This design was run with a modified .lib file in place of the original IHP SG13G2 PDK's. Gate delays, capacitances and power were changed (see the excerpt below), so these are not the results of the original IHP SG13G2. The PDK's .lef, .gds and wire RC files are unchanged.

`src/rtl/dmem_arbiter.sv`:
```
// Two-port arbiter that serialises byte/word accesses onto a byte-wide, strobe-edge-triggered data memory.
// Define DMEM_ARB_RR_EN for round-robin tie-breaking; otherwise port 0 always wins ties.
module dmem_arbiter #(
  parameter int N      = 32,
  parameter int MEM_AW = 12
) (
  input  logic         clk,
  input  logic         rst_n,
  input  logic         req0,
  input  logic         we0,
  input  logic         byte0,
  input  logic [N-1:0] addr0,
  input  logic [N-1:0] wdata0,
  output logic         ack0,
  output logic [N-1:0] rdata0,
  input  logic         req1,
  input  logic         we1,
  input  logic         byte1,
  input  logic [N-1:0] addr1,
  input  logic [N-1:0] wdata1,
  output logic         ack1,
  output logic [N-1:0] rdata1,
  output logic         busy,
  output logic [N-1:0] mem_addr,
  output logic [N-1:0] mem_wdata,
  input  logic [N-1:0] mem_rdata,
  output logic         mem_re,
  output logic         mem_we,
  output logic         mem_isbyte
);

  typedef enum logic [1:0] {
    IDLE    = 2'd0,
    STROBE  = 2'd1,
    CAPTURE = 2'd2,
    DONE    = 2'd3
  } state_t;

  state_t            state_q, state_d;
  logic [1:0]        i_q, i_d;
  logic              grant_q, grant_d;
  logic              we_q, we_d;
  logic              byte_q, byte_d;
  logic [MEM_AW-1:0] addr_q, addr_d;
  logic [31:0]       wdata_q, wdata_d;
  logic [31:0]       result_q, result_d;
  logic [N-1:0]      rdata0_q, rdata0_d;
  logic [N-1:0]      rdata1_q, rdata1_d;
  logic              win;
  logic              last_byte;
  logic              unused_inputs;

  assign unused_inputs = ^{addr0[N-1:MEM_AW], addr1[N-1:MEM_AW], mem_rdata[N-1:8]};

`ifdef DMEM_ARB_RR_EN
  logic last_grant_q, last_grant_d;

  always_comb begin
    if (req0 && req1) win = ~last_grant_q;
    else              win = ~req0;
  end

  always_comb begin
    last_grant_d = last_grant_q;
    if (state_q == IDLE && (req0 || req1)) last_grant_d = win;
  end

  // Reset value 1 makes port 0 the winner of the first tie.
  always_ff @(posedge clk or negedge rst_n) begin
    if (!rst_n) last_grant_q <= 1'b1;
    else        last_grant_q <= last_grant_d;
  end
`else
  assign win = ~req0;
`endif

  assign last_byte = byte_q | (i_q == 2'd3);

  always_ff @(posedge clk or negedge rst_n) begin
    if (!rst_n) begin
      state_q  <= IDLE;
      i_q      <= '0;
      grant_q  <= 1'b0;
      we_q     <= 1'b0;
      byte_q   <= 1'b0;
      addr_q   <= '0;
      wdata_q  <= '0;
      result_q <= '0;
      rdata0_q <= '0;
      rdata1_q <= '0;
    end else begin
      state_q  <= state_d;
      i_q      <= i_d;
      grant_q  <= grant_d;
      we_q     <= we_d;
      byte_q   <= byte_d;
      addr_q   <= addr_d;
      wdata_q  <= wdata_d;
      result_q <= result_d;
      rdata0_q <= rdata0_d;
      rdata1_q <= rdata1_d;
    end
  end

  always_comb begin
    state_d  = state_q;
    i_d      = i_q;
    grant_d  = grant_q;
    we_d     = we_q;
    byte_d   = byte_q;
    addr_d   = addr_q;
    wdata_d  = wdata_q;
    result_d = result_q;
    rdata0_d = rdata0_q;
    rdata1_d = rdata1_q;
    case (state_q)
      IDLE: begin
        if (req0 || req1) begin
          state_d  = STROBE;
          i_d      = '0;
          grant_d  = win;
          result_d = '0;
          we_d     = win ? we1 : we0;
          byte_d   = win ? byte1 : byte0;
          addr_d   = win ? addr1[MEM_AW-1:0] : addr0[MEM_AW-1:0];
          wdata_d  = win ? wdata1[31:0] : wdata0[31:0];
        end
      end
      STROBE: state_d = CAPTURE;
      CAPTURE: begin
        if (!we_q) result_d[{i_q, 3'b000} +: 8] = mem_rdata[7:0];
        if (last_byte) begin
          state_d = DONE;
          // Load the port's read register on entry to DONE so it is valid during ack.
          if (grant_q) begin
            rdata1_d       = '0;
            rdata1_d[31:0] = we_q ? 32'd0 : result_d;
          end else begin
            rdata0_d       = '0;
            rdata0_d[31:0] = we_q ? 32'd0 : result_d;
          end
        end else begin
          state_d = STROBE;
          i_d     = i_q + 2'd1;
        end
      end
      DONE:    state_d = IDLE;
      default: state_d = IDLE;
    endcase
  end

  always_comb begin
    mem_re    = 1'b0;
    mem_we    = 1'b0;
    mem_addr  = '0;
    mem_wdata = '0;
    if (state_q == STROBE) begin
      mem_re                = ~we_q;
      mem_we                = we_q;
      mem_addr[MEM_AW-1:0]  = addr_q + MEM_AW'(i_q);
      mem_wdata[7:0]        = wdata_q[{i_q, 3'b000} +: 8];
    end
    ack0 = (state_q == DONE) & ~grant_q;
    ack1 = (state_q == DONE) & grant_q;
    busy = (state_q != IDLE);
  end

  assign mem_isbyte = 1'b1;
  assign rdata0     = rdata0_q;
  assign rdata1     = rdata1_q;

endmodule

```
`config.mk`:
```
export PLATFORM = ihp-sg13g2
export DESIGN_NAME = dmem_arbiter
export DESIGN_NICKNAME = d
export VERILOG_FILES = /design/src/rtl/dmem_arbiter.sv
export SDC_FILE = /design/constraint.sdc
export NUM_CORES = 1
export LEC_CHECK = 0
export ABC_AREA = 1
export BUFFER_PORTS_ARGS = -buffer_cell sg13g2_buf_4
export CAP_MARGIN = 15
export CORE_UTILIZATION = 40
export CTS_CLUSTER_DIAMETER = 150
export DETAILED_ROUTE_END_ITERATION = 10
export GPL_TIMING_DRIVEN = 1
export LIB_FILES = /design/modified/sg13g2_stdcell_typ_1p20V_25C.lib
export PLACE_DENSITY = 0.68
export SLEW_MARGIN = 20
export SYNTH_ARGS = -nofsm -noshare
export SYNTH_HDL_FRONTEND = slang
export SYNTH_SLANG_ARGS = --single-unit
```
`constraint.sdc`:
```
create_clock -name clk -period 1.2 [get_ports clk]
set_input_delay 0.12 -clock clk [delete_from_list [all_inputs] [get_ports clk]]
set_output_delay 0.12 -clock clk [all_outputs]
set_load 0.05 [all_outputs]
```
`ihp-sg13g2_excerpts/config.mk`:
```
# Some lines of ihp-sg13g2/config.mk
# The design's config.mk overrides what is set with ?=.
export DONT_USE_CELLS += \
sg13g2_lgcp_1 \
sg13g2_sighold \
sg13g2_slgcp_1 \
sg13g2_dfrbp_2
export CORE_MARGIN ?= 17.5
export PLACE_DENSITY ?= 0.65
export MIN_ROUTING_LAYER    ?= Metal2
export MAX_ROUTING_LAYER    ?= Metal5
```
`ihp-sg13g2_excerpts/tech.lef`:
```
# Some lines of ihp-sg13g2/lef/sg13g2_tech.lef
LAYER Metal1
  TYPE ROUTING ;
  DIRECTION HORIZONTAL ;
  PITCH 0.42 ;
  WIDTH 0.16 ;
END Metal1
LAYER Metal2
  TYPE ROUTING ;
  DIRECTION VERTICAL ;
  PITCH 0.48 ;
  WIDTH 0.20 ;
END Metal2
LAYER Metal3
  TYPE ROUTING ;
  DIRECTION HORIZONTAL ;
  PITCH 0.42 ;
  WIDTH 0.20 ;
END Metal3
LAYER Metal4
  TYPE ROUTING ;
  DIRECTION VERTICAL ;
  PITCH 0.48 ;
  WIDTH 0.20 ;
END Metal4
LAYER Metal5
  TYPE ROUTING ;
  DIRECTION HORIZONTAL ;
  PITCH 0.42 ;
  WIDTH 0.20 ;
END Metal5
# Some lines of ihp-sg13g2/lef/sg13g2_stdcell.lef
SITE CoreSite
  CLASS CORE ;
  SIZE 0.48 BY 3.78 ;
END CoreSite
```
`ihp-sg13g2_excerpts/setRC.tcl`:
```
# Some lines of ihp-sg13g2/setRC.tcl
# Resistance in kohm and capacitance in pF, per um of wire. Final timing uses extracted values instead.
set_layer_rc -layer Metal2 -resistance 2.53519E-03 -capacitance 1.69121E-04
set_layer_rc -layer Metal3 -resistance 1.54329E-03 -capacitance 1.82832E-04
set_layer_rc -layer Metal4 -resistance 6.31424E-04 -capacitance 1.66454E-04
set_layer_rc -layer Metal5 -resistance 6.84051E-04 -capacitance 8.57431E-05
set_wire_rc -signal -resistance 2.07259E-03 -capacitance 1.73072E-04
set_wire_rc -clock -resistance 2.48603E-03 -capacitance 1.44812E-04
```
`ihp-sg13g2_excerpts/modified/cells.lib`:
```
/* modified .lib: these are not the original PDK's values */
/* Excerpt of the modified library that the flow read. It holds, for a selection of cell families,
   the type with the most instances after synthesis (run 1). It also covers part of the worst setup
   path after synthesis (run 1). Delay tables are given for some arcs of that path, cut to the rows
   and columns near its slews and loads. Of an arc's conditions, only those that set its delay on
   the path are kept. The other tables are samples, cut to their first index points. Everything else
   is left out. */
/* /design/modified/sg13g2_stdcell_typ_1p20V_25C.lib (modified) */
library (sg13g2_stdcell_typ_1p20V_25C) {
  delay_model : table_lookup;
  capacitive_load_unit (1,pf);
  leakage_power_unit : "1pW";
  time_unit : "1ns";
  voltage_unit : "1V";
  nom_voltage : 1.2;
  power_lut_template (POWER_7x7ds1) {
    variable_1 : input_transition_time;
    variable_2 : total_output_net_capacitance;
  }
  lu_table_template (TIMING_DELAY_7x7ds1) {
    variable_1 : input_net_transition;
    variable_2 : total_output_net_capacitance;
  }
  power_lut_template (passive_POWER_7x1ds1) {
    variable_1 : input_transition_time;
  }
  cell (sg13g2_a21oi_1) {
    area : 9.072;
    cell_leakage_power : 83.5682;
    pin (Y) {
      direction : "output";
      function : "!((A1*A2)+B1)";
      internal_power () {
        related_pin : "B1";
        rise_power (POWER_7x7ds1) {
          index_1 ("0.0186, 0.0966, 0.174");
          index_2 ("0.001, 0.0234");
          values ( \
            "0.00379222, 0.00454885", \
            "0.0036917, 0.00412802", \
            "0.00395211, 0.00399857" \
          );
        }
      }
    }
    pin (A1) {
      direction : "input";
      capacitance : 0.00319476;
      rise_capacitance : 0.00316508;
      fall_capacitance : 0.00322444;
    }
    pin (A2) {
      direction : "input";
      capacitance : 0.00323246;
      rise_capacitance : 0.00328157;
      fall_capacitance : 0.00318335;
    }
    pin (B1) {
      direction : "input";
      capacitance : 0.00305099;
      rise_capacitance : 0.00312573;
      fall_capacitance : 0.00297626;
    }
  }
  cell (sg13g2_a21oi_2) {
    area : 14.5152;
    pin (Y) {
      direction : "output";
      function : "!((A1*A2)+B1)";
      timing () {
        related_pin : "A1";
        timing_sense : negative_unate;
        timing_type : combinational;
        cell_rise (TIMING_DELAY_7x7ds1) {
          index_1 ("0.0186, 0.0966");
          index_2 ("0.001, 0.0468");
          values ( \
            "0.0251866, 0.105327", \
            "0.0397058, 0.124427" \
          );
        }
      }
    }
    pin (A1) {
      direction : "input";
      capacitance : 0.00616182;
      rise_capacitance : 0.0061036;
      fall_capacitance : 0.00622004;
    }
    pin (A2) {
      direction : "input";
      capacitance : 0.0064451;
      rise_capacitance : 0.00654164;
      fall_capacitance : 0.00634855;
    }
    pin (B1) {
      direction : "input";
      capacitance : 0.00597852;
      rise_capacitance : 0.00612855;
      fall_capacitance : 0.00582847;
    }
  }
  cell (sg13g2_buf_1) {
    area : 7.2576;
    cell_leakage_power : 78.3251;
    pin (X) {
      direction : "output";
      function : "A";
    }
    pin (A) {
      direction : "input";
      capacitance : 0.00287451;
      rise_capacitance : 0.00291177;
      fall_capacitance : 0.00283724;
    }
  }
  cell (sg13g2_buf_8) {
    area : 23.5872;
    pin (X) {
      direction : "output";
      function : "A";
      timing () {
        related_pin : "A";
        timing_sense : positive_unate;
        timing_type : combinational;
        cell_rise (TIMING_DELAY_7x7ds1) {
          index_1 ("0.0186, 0.0966");
          index_2 ("0.001, 0.1872");
          values ( \
            "0.0340809, 0.0785137", \
            "0.0571439, 0.102294" \
          );
        }
      }
    }
    pin (A) {
      direction : "input";
      capacitance : 0.0108785;
      rise_capacitance : 0.0110602;
      fall_capacitance : 0.0106969;
    }
  }
  cell (sg13g2_dfrbpq_1) {
    area : 48.9888;
    cell_leakage_power : 219.522;
    pin (Q) {
      direction : "output";
      function : "IQ";
      timing () {
        related_pin : "CLK";
        timing_sense : non_unate;
        timing_type : rising_edge;
        cell_rise (TIMING_DELAY_7x7ds1) {
          index_1 ("0.0186, 0.0966, 0.174");
          index_2 ("0.001, 0.0234, 0.039");
          values ( \
            "0.107855, 0.152874, 0.182762", \
            "0.133779, 0.179194, 0.209162", \
            "0.151491, 0.196822, 0.226783" \
          );
        }
      }
    }
    pin (CLK) {
      direction : "input";
      capacitance : 0.00329592;
      rise_capacitance : 0.00353353;
      fall_capacitance : 0.00301871;
      internal_power () {
        rise_power (passive_POWER_7x1ds1) {
          index_1 ("0.0186, 0.0966, 0.174");
          values ( \
            "0.0121515, 0.0117266, 0.0117556" \
          );
        }
      }
    }
    pin (D) {
      direction : "input";
      capacitance : 0.00168935;
      rise_capacitance : 0.00167734;
      fall_capacitance : 0.00170137;
    }
    pin (RESET_B) {
      direction : "input";
      capacitance : 0.00605313;
      rise_capacitance : 0.00606494;
      fall_capacitance : 0.00604327;
    }
    ff (IQ,IQN) {
      clear : "RESET_B'";
      clocked_on : "CLK";
      next_state : "D";
    }
  }
  cell (sg13g2_inv_1) {
    area : 5.4432;
    cell_leakage_power : 47.2524;
    pin (Y) {
      direction : "output";
      function : "!(A)";
      timing () {
        related_pin : "A";
        timing_sense : negative_unate;
        timing_type : combinational;
        cell_rise (TIMING_DELAY_7x7ds1) {
          index_1 ("0.0186, 0.0966");
          index_2 ("0.039, 0.0648");
          values ( \
            "0.138388, 0.215476", \
            "0.186129, 0.263467" \
          );
        }
      }
    }
    pin (A) {
      direction : "input";
      capacitance : 0.00324022;
      rise_capacitance : 0.0032987;
      fall_capacitance : 0.00318175;
    }
  }
  cell (sg13g2_nand2_1) {
    area : 7.2576;
    cell_leakage_power : 35.7481;
    pin (Y) {
      direction : "output";
      function : "!(A*B)";
    }
    pin (A) {
      direction : "input";
      capacitance : 0.00354969;
      rise_capacitance : 0.003601;
      fall_capacitance : 0.00349839;
    }
    pin (B) {
      direction : "input";
      capacitance : 0.00366309;
      rise_capacitance : 0.00380812;
      fall_capacitance : 0.00351805;
    }
  }
  cell (sg13g2_nand4_1) {
    area : 10.8864;
    pin (Y) {
      direction : "output";
      function : "!(A*B*C*D)";
      timing () {
        related_pin : "A";
        timing_sense : negative_unate;
        timing_type : combinational;
        cell_fall (TIMING_DELAY_7x7ds1) {
          index_1 ("0.0186, 0.0966");
          index_2 ("0.001, 0.0234, 0.039");
          values ( \
            "0.0485709, 0.200778, 0.304908", \
            "0.0707912, 0.229076, 0.333595" \
          );
        }
      }
    }
    pin (A) {
      direction : "input";
      capacitance : 0.00353137;
      rise_capacitance : 0.00357004;
      fall_capacitance : 0.00349268;
    }
    pin (B) {
      direction : "input";
      capacitance : 0.00370272;
      rise_capacitance : 0.00382159;
      fall_capacitance : 0.00358384;
    }
    pin (C) {
      direction : "input";
      capacitance : 0.00372576;
      rise_capacitance : 0.00386026;
      fall_capacitance : 0.00359126;
    }
    pin (D) {
      direction : "input";
      capacitance : 0.00368919;
      rise_capacitance : 0.00383916;
      fall_capacitance : 0.00353923;
    }
  }
  cell (sg13g2_nor2_1) {
    area : 7.2576;
    cell_leakage_power : 53.071;
    pin (Y) {
      direction : "output";
      function : "!(A+B)";
      internal_power () {
        related_pin : "B";
        rise_power (POWER_7x7ds1) {
          index_1 ("0.0186, 0.0966");
          index_2 ("0.001, 0.0234, 0.039");
          values ( \
            "0.00259791, 0.00308382, 0.00308673", \
            "0.00250089, 0.00278923, 0.00283054" \
          );
        }
      }
    }
    pin (A) {
      direction : "input";
      capacitance : 0.00422655;
      rise_capacitance : 0.00418693;
      fall_capacitance : 0.00426616;
    }
    pin (B) {
      direction : "input";
      capacitance : 0.00405749;
      rise_capacitance : 0.00415995;
      fall_capacitance : 0.00395502;
    }
  }
  cell (sg13g2_nor3_2) {
    area : 16.3296;
    pin (Y) {
      direction : "output";
      function : "!(A+B+C)";
      timing () {
        related_pin : "C";
        timing_sense : negative_unate;
        timing_type : combinational;
        cell_rise (TIMING_DELAY_7x7ds1) {
          index_1 ("0.0966, 0.174, 0.3294, 0.6408");
          index_2 ("0.001, 0.0468");
          values ( \
            "0.0618794, 0.251727", \
            "0.0745741, 0.278969", \
            "0.0920153, 0.331799", \
            "0.11722, 0.418218" \
          );
        }
      }
    }
    pin (A) {
      direction : "input";
      capacitance : 0.00800597;
      rise_capacitance : 0.00791453;
      fall_capacitance : 0.0080974;
    }
    pin (B) {
      direction : "input";
      capacitance : 0.007995;
      rise_capacitance : 0.00799271;
      fall_capacitance : 0.00799728;
    }
    pin (C) {
      direction : "input";
      capacitance : 0.00774487;
      rise_capacitance : 0.00798298;
      fall_capacitance : 0.00750675;
    }
  }
  cell (sg13g2_o21ai_1) {
    area : 9.072;
    cell_leakage_power : 73.4512;
    pin (Y) {
      direction : "output";
      function : "!((A1+A2)*B1)";
      timing () {
        related_pin : "A1";
        timing_sense : negative_unate;
        timing_type : combinational;
        cell_rise (TIMING_DELAY_7x7ds1) {
          index_1 ("0.0186, 0.0966, 0.174");
          index_2 ("0.001, 0.0234, 0.039");
          values ( \
            "0.0721888, 0.241517, 0.357463", \
            "0.102976, 0.276515, 0.392766", \
            "0.122995, 0.306466, 0.423143" \
          );
        }
      }
    }
    pin (A1) {
      direction : "input";
      capacitance : 0.00438302;
      rise_capacitance : 0.00450343;
      fall_capacitance : 0.0042626;
    }
    pin (A2) {
      direction : "input";
      capacitance : 0.00434278;
      rise_capacitance : 0.0045858;
      fall_capacitance : 0.00409976;
    }
    pin (B1) {
      direction : "input";
      capacitance : 0.00417252;
      rise_capacitance : 0.00428951;
      fall_capacitance : 0.00405553;
    }
  }
  cell (sg13g2_tiehi) {
    area : 7.2576;
    cell_leakage_power : 43.5496;
    pin (L_HI) {
      direction : "output";
      function : "1";
    }
  }
  cell (sg13g2_xor2_1) {
    area : 14.5152;
    cell_leakage_power : 146.005;
    pin (X) {
      direction : "output";
      function : "(A^B)";
      timing () {
        related_pin : "A";
        timing_sense : positive_unate;
        timing_type : combinational;
        when : "!B";
        cell_rise (TIMING_DELAY_7x7ds1) {
          index_1 ("0.0186, 0.0966");
          index_2 ("0.001, 0.0234");
          values ( \
            "0.0459747, 0.13161", \
            "0.0695693, 0.154771" \
          );
        }
      }
    }
    pin (A) {
      direction : "input";
      capacitance : 0.00637725;
      rise_capacitance : 0.00645315;
      fall_capacitance : 0.00630134;
    }
    pin (B) {
      direction : "input";
      capacitance : 0.00570053;
      rise_capacitance : 0.00579061;
      fall_capacitance : 0.00561044;
    }
  }
}
```
(results with the modified .lib)
-- Cells and area after synthesis (run 1), for the excerpt's cell types
- instances and area (cell ; number ; area of all instances (µm²)):
    a21oi_1 ; 208 ; 1887.0
    dfrbpq_1 ; 147 ; 7201.4
    nor2_1 ; 126 ; 914.5
    buf_1 ; 92 ; 667.7
    o21ai_1 ; 69 ; 626.0
    nand2_1 ; 38 ; 275.8
    inv_1 ; 38 ; 206.8
    buf_8 ; 2 ; 47.2
    nand4_1 ; 2 ; 21.8
    nor3_2 ; 1 ; 16.3
    a21oi_2 ; 1 ; 14.5
    xor2_1 ; 1 ; 14.5
    tiehi ; 1 ; 7.3
    types not in the excerpt (11) ; 93 ; 877.6
    total ; 819 ; 12778.2

-- Slew, load and delay along the worst setup path after synthesis (run 1)
No wires, ideal clock.
- path type: reg2out
- launch clock arrival: 0.0000 ns
- arcs (cell ; pins ; edge in and out ; input transition (ns) ; load capacitance (pF) ; arc delay (ns)):
    dfrbpq_1 ; CLK to Q ; rise to rise ; 0.0000 ; 0.0111 ; 0.1218
    buf_8 ; A to X ; rise to rise ; 0.0385 ; 0.0255 ; 0.0458
    xor2_1 ; A to X ; rise to rise ; 0.0165 ; 0.0098 ; 0.0789
    nand2_2 ; A to Y ; rise to fall ; 0.0693 ; 0.0132 ; 0.0610
    a21oi_2 ; A1 to Y ; fall to rise ; 0.0502 ; 0.0159 ; 0.0578
    nand4_1 ; A to Y ; rise to fall ; 0.0553 ; 0.0218 ; 0.2032
    nor3_2 ; C to Y ; fall to rise ; 0.2279 ; 0.0191 ; 0.1661
    nand3_1 ; A to Y ; rise to fall ; 0.1589 ; 0.0067 ; 0.1056
    a21oi_1 ; A1 to Y ; fall to rise ; 0.0859 ; 0.0036 ; 0.0502
    nand2_1 ; A to Y ; rise to fall ; 0.0355 ; 0.0032 ; 0.0379
    inv_1 ; A to Y ; fall to rise ; 0.0288 ; 0.0500 ; 0.1775
- arrival: 1.1061 ns
- data required time: 1.0800 ns
- setup slack: -0.0261 ns

(results with the modified .lib)
==> results of run 1 <==
## repair_timing
item	in CTS	in global routing
setup endpoints to repair	15	34
gates resized for setup	7	15
hold endpoints to repair	0	0
pin swaps	4	7
setup buffers	9	9
## cells in the mapped netlist (all sizes together)
| master | number |
|---|---|
| tielo | 1 |
| dfrbpq | 147 |
| xor2 | 1 |
| nand3 | 7 |
| inv | 39 |
| nand2 | 40 |
| tiehi | 1 |
| nor3 | 5 |
| nor2b | 49 |
| a21o | 1 |
| nor2 | 127 |
| buf | 103 |
| a21oi | 209 |
| a22oi | 16 |
| nand4 | 2 |
| nand2b | 2 |
| o21ai | 69 |
## kinds of logic after synthesis
family          share of synthesized area, %
compound gates                         21.24
simple gates                           14.27
xor+xnor                              0.1136
buf+inv                                7.909
flops                                  56.36
other cells                           0.1136
## report_power, final
part           total, mW  switching, mW  internal [mW]
clock network       8.24           2.02           6.22
logic               10.9           6.20           4.70
registers           11.7           1.06           10.7
## state kept, by name, summed over array words and instances (netlist names)
name,cells
i_q,2
result_q,32
state_q,2
we_q,1
grant_q,1
addr_q,12
wdata_q,32
byte_q,1
rdata0,32
rdata1,32
## worst max-delay path by stage
stage                              end  slack (ns)  depth (start not counted)
after detailed placement     rdata0[5]        0.06                         11
after global placement    mem_addr[11]        0.11                         12
after global routing      mem_addr[10]       -0.16                         11
after floorplan           mem_addr[10]        0.03                         10
final                     mem_addr[10]       -0.07                         12
after CTS                 mem_addr[10]       -0.05                         11
## metrics by stage
| stage | hold WS (ns) | cell area (um^2) | power [mW] | instances |
|---|---|---|---|---|
| 2_1_floorplan | 0.1790 | 13100 | 18.02 | 862 |
| 3_3_place_gp | 0.1875 | 16050 | 22.26 | 1076 |
| 3_5_place_dp | 0.1984 | 16060 | 22.40 | 1077 |
| 4_1_cts | 0.006444 | 17780 | 30.86 | 1148 |
| 5_1_grt | 0.009329 | 17860 | 32.08 | 1152 |
| 6_report | 0.02020 | 17860 | 30.87 | 1152 |
## layout make-up
| cell class | instances | area, um^2 |
|---|---|---|
| tie cells | 45 | 326.6 |
| clock buffers | 62 | 1622 |
| multi-input cells | 528 | 4592 |
| flip-flops and latches | 147 | 7205 |
| inverters | 39 | 223.2 |
| repair buffers | 331 | 3886 |
| fillers | 1674 | 13110 |
## metal layers
metal,up-vias,GRT usage [%],share of wire (%)
Metal1,3448,-,-
Metal2,2958,21.14,51
Metal3,104,15.35,47
Metal4,0,0.01933,1.2
Metal5,-,0,0
## tightest hold or removal path: cells and delay by family
kind	cells	cell delay (ns)
compound gates	2	0.07
buf+inv	1	0.03
==> flow_summary.yaml, run 1 <==
outcome:
  result_of_the_run: "complete, but fails checks"
  failing_checks: "fanout limit, setup timing"
placed_design:
  dpl_worst_slack_ns: 0.05981
  place.port_buffers: 192
  finalWeightedCongestion: 0.5877
  hpwlAfterDp_mm: 24.22
critical_path:
  timing.critical_path.slowest_stage_cell: "sg13g2_dfrbpq_2"
  rr_worst_depth: 11
  critical_path_class: "reg -> out"
  timing.reg2reg.setup_slack_ns: 0.10
  critPathCaptureType: "output port"
  critPathMaxFanout: 3
  worst_flop_to_flop_path_startpoint: "state_q[1]"
  r2r-end: "rdata0[9]"
  arrival_ns: 1.15
  crit_path_start: "addr_q[0]"
  timing.critical_path.mode_cell: "sg13g2_nand2_2"
  critical-path-top-delay-family: "simple AND/OR/NAND/NOR gates"
  critPathMaxStageDelay_ns: 0.14
  critPathLaunchType: "register"
  cell_by_cell_trace_of_the_critical_path: "nand2_2 > inv_2 > nand2_2 > a21oi_2 > nand4_1 > buf_2 > nor3_2 > nand3_1 > a21oi_1 > nand2_2 > inv_2 > buf_8"
  critPathRequiredTime_ns: 1.08
  crit_buf_inv: 4
cells_and_area:
  post_route_cells_drive_above_1_share_pct: 25.43
  final_cell_mix: "206 x sg13g2_a21oi_1, 190 x sg13g2_buf_4, 145 x sg13g2_dfrbpq_1"
  nets: 1309
  most_common_cell_after_layout_fill_and_taps_aside: "sg13g2_a21oi_1"
  finish.utilization_pct: 57.66
  areaGrowthSynthToFinish_pct: 39.73
  diodes: 0
route:
  detail_route.first_pass.iterations: 4
  drt_antenna_net_count: 0
  drc: 0
  wl_metal4_um: 372
  wl_metal2_mm: 15.92
  dr.first_iter.drc_count: 263
  routed-via-count: 6510
  routed_wl_mm: 30.93
  metal3WireLength_mm: 14.64
  via_density_per_instance: 5.651
  wire_per_inst_um: 26.85
floorplan:
  floorplan.die.height_um: 213.7
  die_area_um2: 45680
  io-pin-count: 302
  initial_standard_cell_utilization_of_the_core_pct: 41.27
  die_w_um: 213.7
  tapCellCount: 0
  core_area_um2: 30960
  std_cell_rows: 46
clock_tree:
  cts.hold.buffers_added: 0
  clock_buffers_created_by_tritoncts: 49
  cts-htree-levels: 5
  cts_buffer_depth: 3
  clkTransAtPathRegs_ns: 0.02
  clock_tree_from_tritoncts: "done"
  master_cell_of_the_clock_root_buffer: "sg13g2_buf_8"
  clkSinkCount: 147
  clk-insertion-delay-late_ns: 0.23
logic_synthesis:
  synthCells: 819
  synth.avg_cell_area_um2: 15.60
  synth_largest_area_cell: "sg13g2_dfrbpq_1"
  synth.yosys.warnings: 1
  number_of_distinct_library_cells_after_synthesis: 24
  synthesis.area_um2: 12780
  seq_area_frac_synth_pct: 56.36
  ys_ff_latch: 147
  synth_top_area_share_pct: 56.36
  synthTopCellsByArea: "sg13g2_dfrbpq_1 56%, sg13g2_a21oi_1 15%, sg13g2_nor2_1 7.2%"
power_and_ir_drop:
  total_leakage_power_nw: 685.5
  pwr_density_cell_nw_per_um2: 1729
  vdd_ir_drop_max_mv: 27.55
sta:
  maxSlewHeadroom_pct: 88.18
  fin_crit_share_pct: 106.0
  timing.final.ws_setup_ns: -0.07147
  hold_violations: 0
  setup_violations: 5
  drv_fanout: 1
  rsz0062_at_grt: "yes"
  maxClockFrequency_mhz: 786.5
  timing_worst_slew_pin_value_ns: 0.2965
  finClkSkew_ns: 0.006570
  maxSlewViolCount: 0
  post-route-min-period_ns: 1.271
  final.setup.tns_ns: -0.2537
grt:
  global_route.usage.total_pct: 8.997
  globalRouteOverflowTotal: 0
  grt_pass1_vias: 6874
  maximum_number_of_pins_on_one_net_before_global_route_repair: 17
  grt_first_pass_wirelength_mm: 47.02
  grt_antenna_before_repair: 0
worst_hold_path:
  worst_min_delay_path_category: "in -> reg"
  worst_hold_path.num_cells: 3
  hold_path_end: "addr_q[11]"
  min-delay-start: "addr0[11]"
run:
  maxCapViolations: 0
No activity file was read; power rests on OpenSTA's default activity.
==> run 2, diff against run 1 <==
Settings changed: ABC_AREA 1 to unset, CTS_CLUSTER_DIAMETER 150 to 200, PLACE_DENSITY 0.68 to 0.67.
(results with the modified .lib)
==> flow_summary.yaml, run 2 <==
route:
  dr.first_iter.drc_count: 236
  drc: 0
  wire_per_inst_um: 26.27
  via_density_per_instance: 5.495
  routed-via-count: 6352
  routed_wl_mm: 30.36
  detail_route.first_pass.iterations: 4
  drt_antenna_net_count: 0
floorplan:
  std_cell_rows: 48
  die_w_um: 219.8
  floorplan.die.height_um: 219.8
  initial_standard_cell_utilization_of_the_core_pct: 40.86
  io-pin-count: 302
  tapCellCount: 0
  die_area_um2: 48320
  core_area_um2: 33440
sta:
  final.setup.tns_ns: 0
  timing_worst_slew_pin_value_ns: 0.2572
  hold_violations: 0
  drv_fanout: 1
  rsz0062_at_grt: "yes"
  post-route-min-period_ns: 1.156
  maxClockFrequency_mhz: 864.7
  maxSlewHeadroom_pct: 89.74
  setup_violations: 0
  timing.final.ws_setup_ns: 0.04354
  fin_crit_share_pct: 96.37
  maxSlewViolCount: 0
  finClkSkew_ns: 0.02318
  hold_slack_ns: 0.02374
worst_hold_path:
  min-delay-start: "addr0[10]"
  worst_min_delay_path_category: "in -> reg"
critical_path:
  critPathRequiredTime_ns: 1.08
  worst_setup_path_endpoint: "mem_addr[11]"
  critPathLaunchType: "register"
  critPathCaptureType: "output port"
  worst_flop_to_flop_path_startpoint: "state_q[1]"
  critPathMaxFanout: 4
  timing.critical_path.slowest_stage_cell: "sg13g2_and4_2"
  critPathMaxStageDelay_ns: 0.20
  critical_path_class: "reg -> out"
  crit_path_start: "addr_q[6]"
  arrival_ns: 1.04
  cell_by_cell_trace_of_the_critical_path: "and4_2 > nand4_1 > buf_2 > nor3_2 > mux2_1 > buf_4"
  r2r-end: "result_q[26]"
  rr_worst_depth: 5
  timing.reg2reg.setup_slack_ns: 0.22
logic_synthesis:
  synth_top_area_share_pct: 52.70
  synth.yosys.warnings: 1
  synthesis.area_um2: 13660
  synthTopCellsByArea: "sg13g2_dfrbpq_1 53%, sg13g2_o21ai_1 6.9%, sg13g2_mux2_1 6.4%"
  synth.top_cells.by_count: "147 x sg13g2_dfrbpq_1, 106 x sg13g2_nand2_1, 104 x sg13g2_o21ai_1, 89 x sg13g2_a21oi_1, 86 x sg13g2_buf_1"
  synth_largest_area_cell: "sg13g2_dfrbpq_1"
  synth_compound_gate_area_share_pct: 13.00
  post-synth-top-count-cell: "sg13g2_dfrbpq_1"
  synth_simple_gate_area_share_pct: 17.66
  seq_area_frac_synth_pct: 52.70
  synth_ff_type: "sg13g2_dfrbpq_1"
  synth.avg_cell_area_um2: 16.29
  ys_ff_latch: 147
  synthCells: 839
  post_synth_xor_area_fraction_pct: 0.4249
  synth_comb_area_leader: "simple AND/OR/NAND/NOR gates"
  number_of_distinct_library_cells_after_synthesis: 31
  yosys-mux-area-fraction_pct: 8.604
run:
  maxCapViolations: 0
clock_tree:
  clock_buffers_created_by_tritoncts: 49
  clk-insertion-delay-late_ns: 0.24
  cts-htree-levels: 5
  clkTransAtPathRegs_ns: 0.02
  clkSinkCount: 147
  clock_tree_from_tritoncts: "done"
  cts_buffer_depth: 3
  master_cell_of_the_clock_root_buffer: "sg13g2_buf_8"
placed_design:
  place.port_buffers: 192
  dp_cells: 1077
  hpwlAfterDp_mm: 23.71
  dpl_worst_slack_ns: 0.1720
  placed_cell_area_um2: 16780
  finalWeightedCongestion: 0.5816
cells_and_area:
  finish.utilization_pct: 55.81
  final_cell_mix: "194 x sg13g2_buf_4, 142 x sg13g2_dfrbpq_1, 106 x sg13g2_nand2_1"
  postLayoutCellArea_um2: 18660
  final.fill_count: 1832
  nets: 1313
  fin_cells: 1156
  areaGrowthSynthToFinish_pct: 36.60
  most_common_cell_after_layout_fill_and_taps_aside: "sg13g2_buf_4"
  post_route_cells_drive_above_1_share_pct: 25.35
  diodes: 0
power_and_ir_drop:
  pwr_density_cell_nw_per_um2: 1555
  vdd_ir_drop_max_mv: 44.93
  total_leakage_power_nw: 761.3
  design_power_total_mw: 29.02
grt:
  grt_antenna_before_repair: 0
  global_route.usage.total_pct: 8.368
  globalRouteOverflowTotal: 0
  grt_pass1_vias: 6935
  maximum_number_of_pins_on_one_net_before_global_route_repair: 17
  grt_first_pass_wirelength_mm: 46.53
outcome:
  failing_checks: "fanout limit"
  result_of_the_run: "complete, but fails checks"
-- run 2: changes by cell type in the layout (fill, tap and decap cells not counted), moves of 16 or more --
cell	before	now
sg13g2_nand2b_1	2	36
sg13g2_mux2_1	0	48
sg13g2_buf_1	123	101
sg13g2_and2_1	0	19
sg13g2_a22oi_1	16	0
sg13g2_a21oi_1	206	89
sg13g2_nor2_1	123	58
sg13g2_nand2_1	34	106
sg13g2_o21ai_1	69	104
-- run 2: repair_timing --
action | in CTS | in global routing
hold endpoints to repair | 1 | 15
gates resized for setup | 10 | 8
setup buffers | 2 | 6
pin swaps | 3 | 2
endpoints found under the setup margin | 10 | 8
hold buffers | 1 | 8
-- run 2: worst min path at each step --
stage / end / slack, ns / depth (start not counted)
after detailed placement: wdata_q[15] / 0.21 / 2
after global placement: grant_q / 0.21 / 2
after floorplan: addr_q[0] / 0.19 / 0
after global routing: result_q[17] / 0.001 / 3
after CTS: wdata_q[17] / 0.004 / 3
final: addr_q[10] / 0.02 / 3
-- run 2: metal layers --
metal | global-route usage, % | wire [um]
Metal2 | 19.76 | 16010
Metal5 | 0 | 2
Metal3 | 14.20 | 14000
Metal4 | 0.04554 | 345
-- run 2: area by class of cell --
cell class                 count  area (um^2)  area share [%]
clock buffer                  62         1622           8.691
timing repair buffer         320         3841           20.58
sequential                   147         7210           38.63
inverter                      37        203.2           1.089
multi-input combinational    545         5461           29.26
tie                           45        326.6           1.750
-- run 2: power breakdown --
group          internal (mW)  switching (mW)  total [mW]
sequential              10.3           0.836        11.1
combinational           4.59            5.10        9.69
clock                   6.23            2.00        8.22
total                   21.1            7.93        29.0
-- run 2: logic make-up (layout without fill, tap and decap cells) --
family          after synthesis  count (layout)
mux                          56              56
compound gates              195             195
other cells                   2              45
flops                       147             147
buf+inv                     145             419
simple gates                290             290
xor+xnor                      4               4
-- run 2: critical path: cells and delay by family, from the launching register on --
| kind | cells | cell delay, ns |
|---|---|---|
| multiplexers | 1 | 0.18 |
| buffers and inverters | 2 | 0.15 |
| AND/OR/NAND/NOR | 3 | 0.36 |
| flip-flops | 1 | 0.13 |
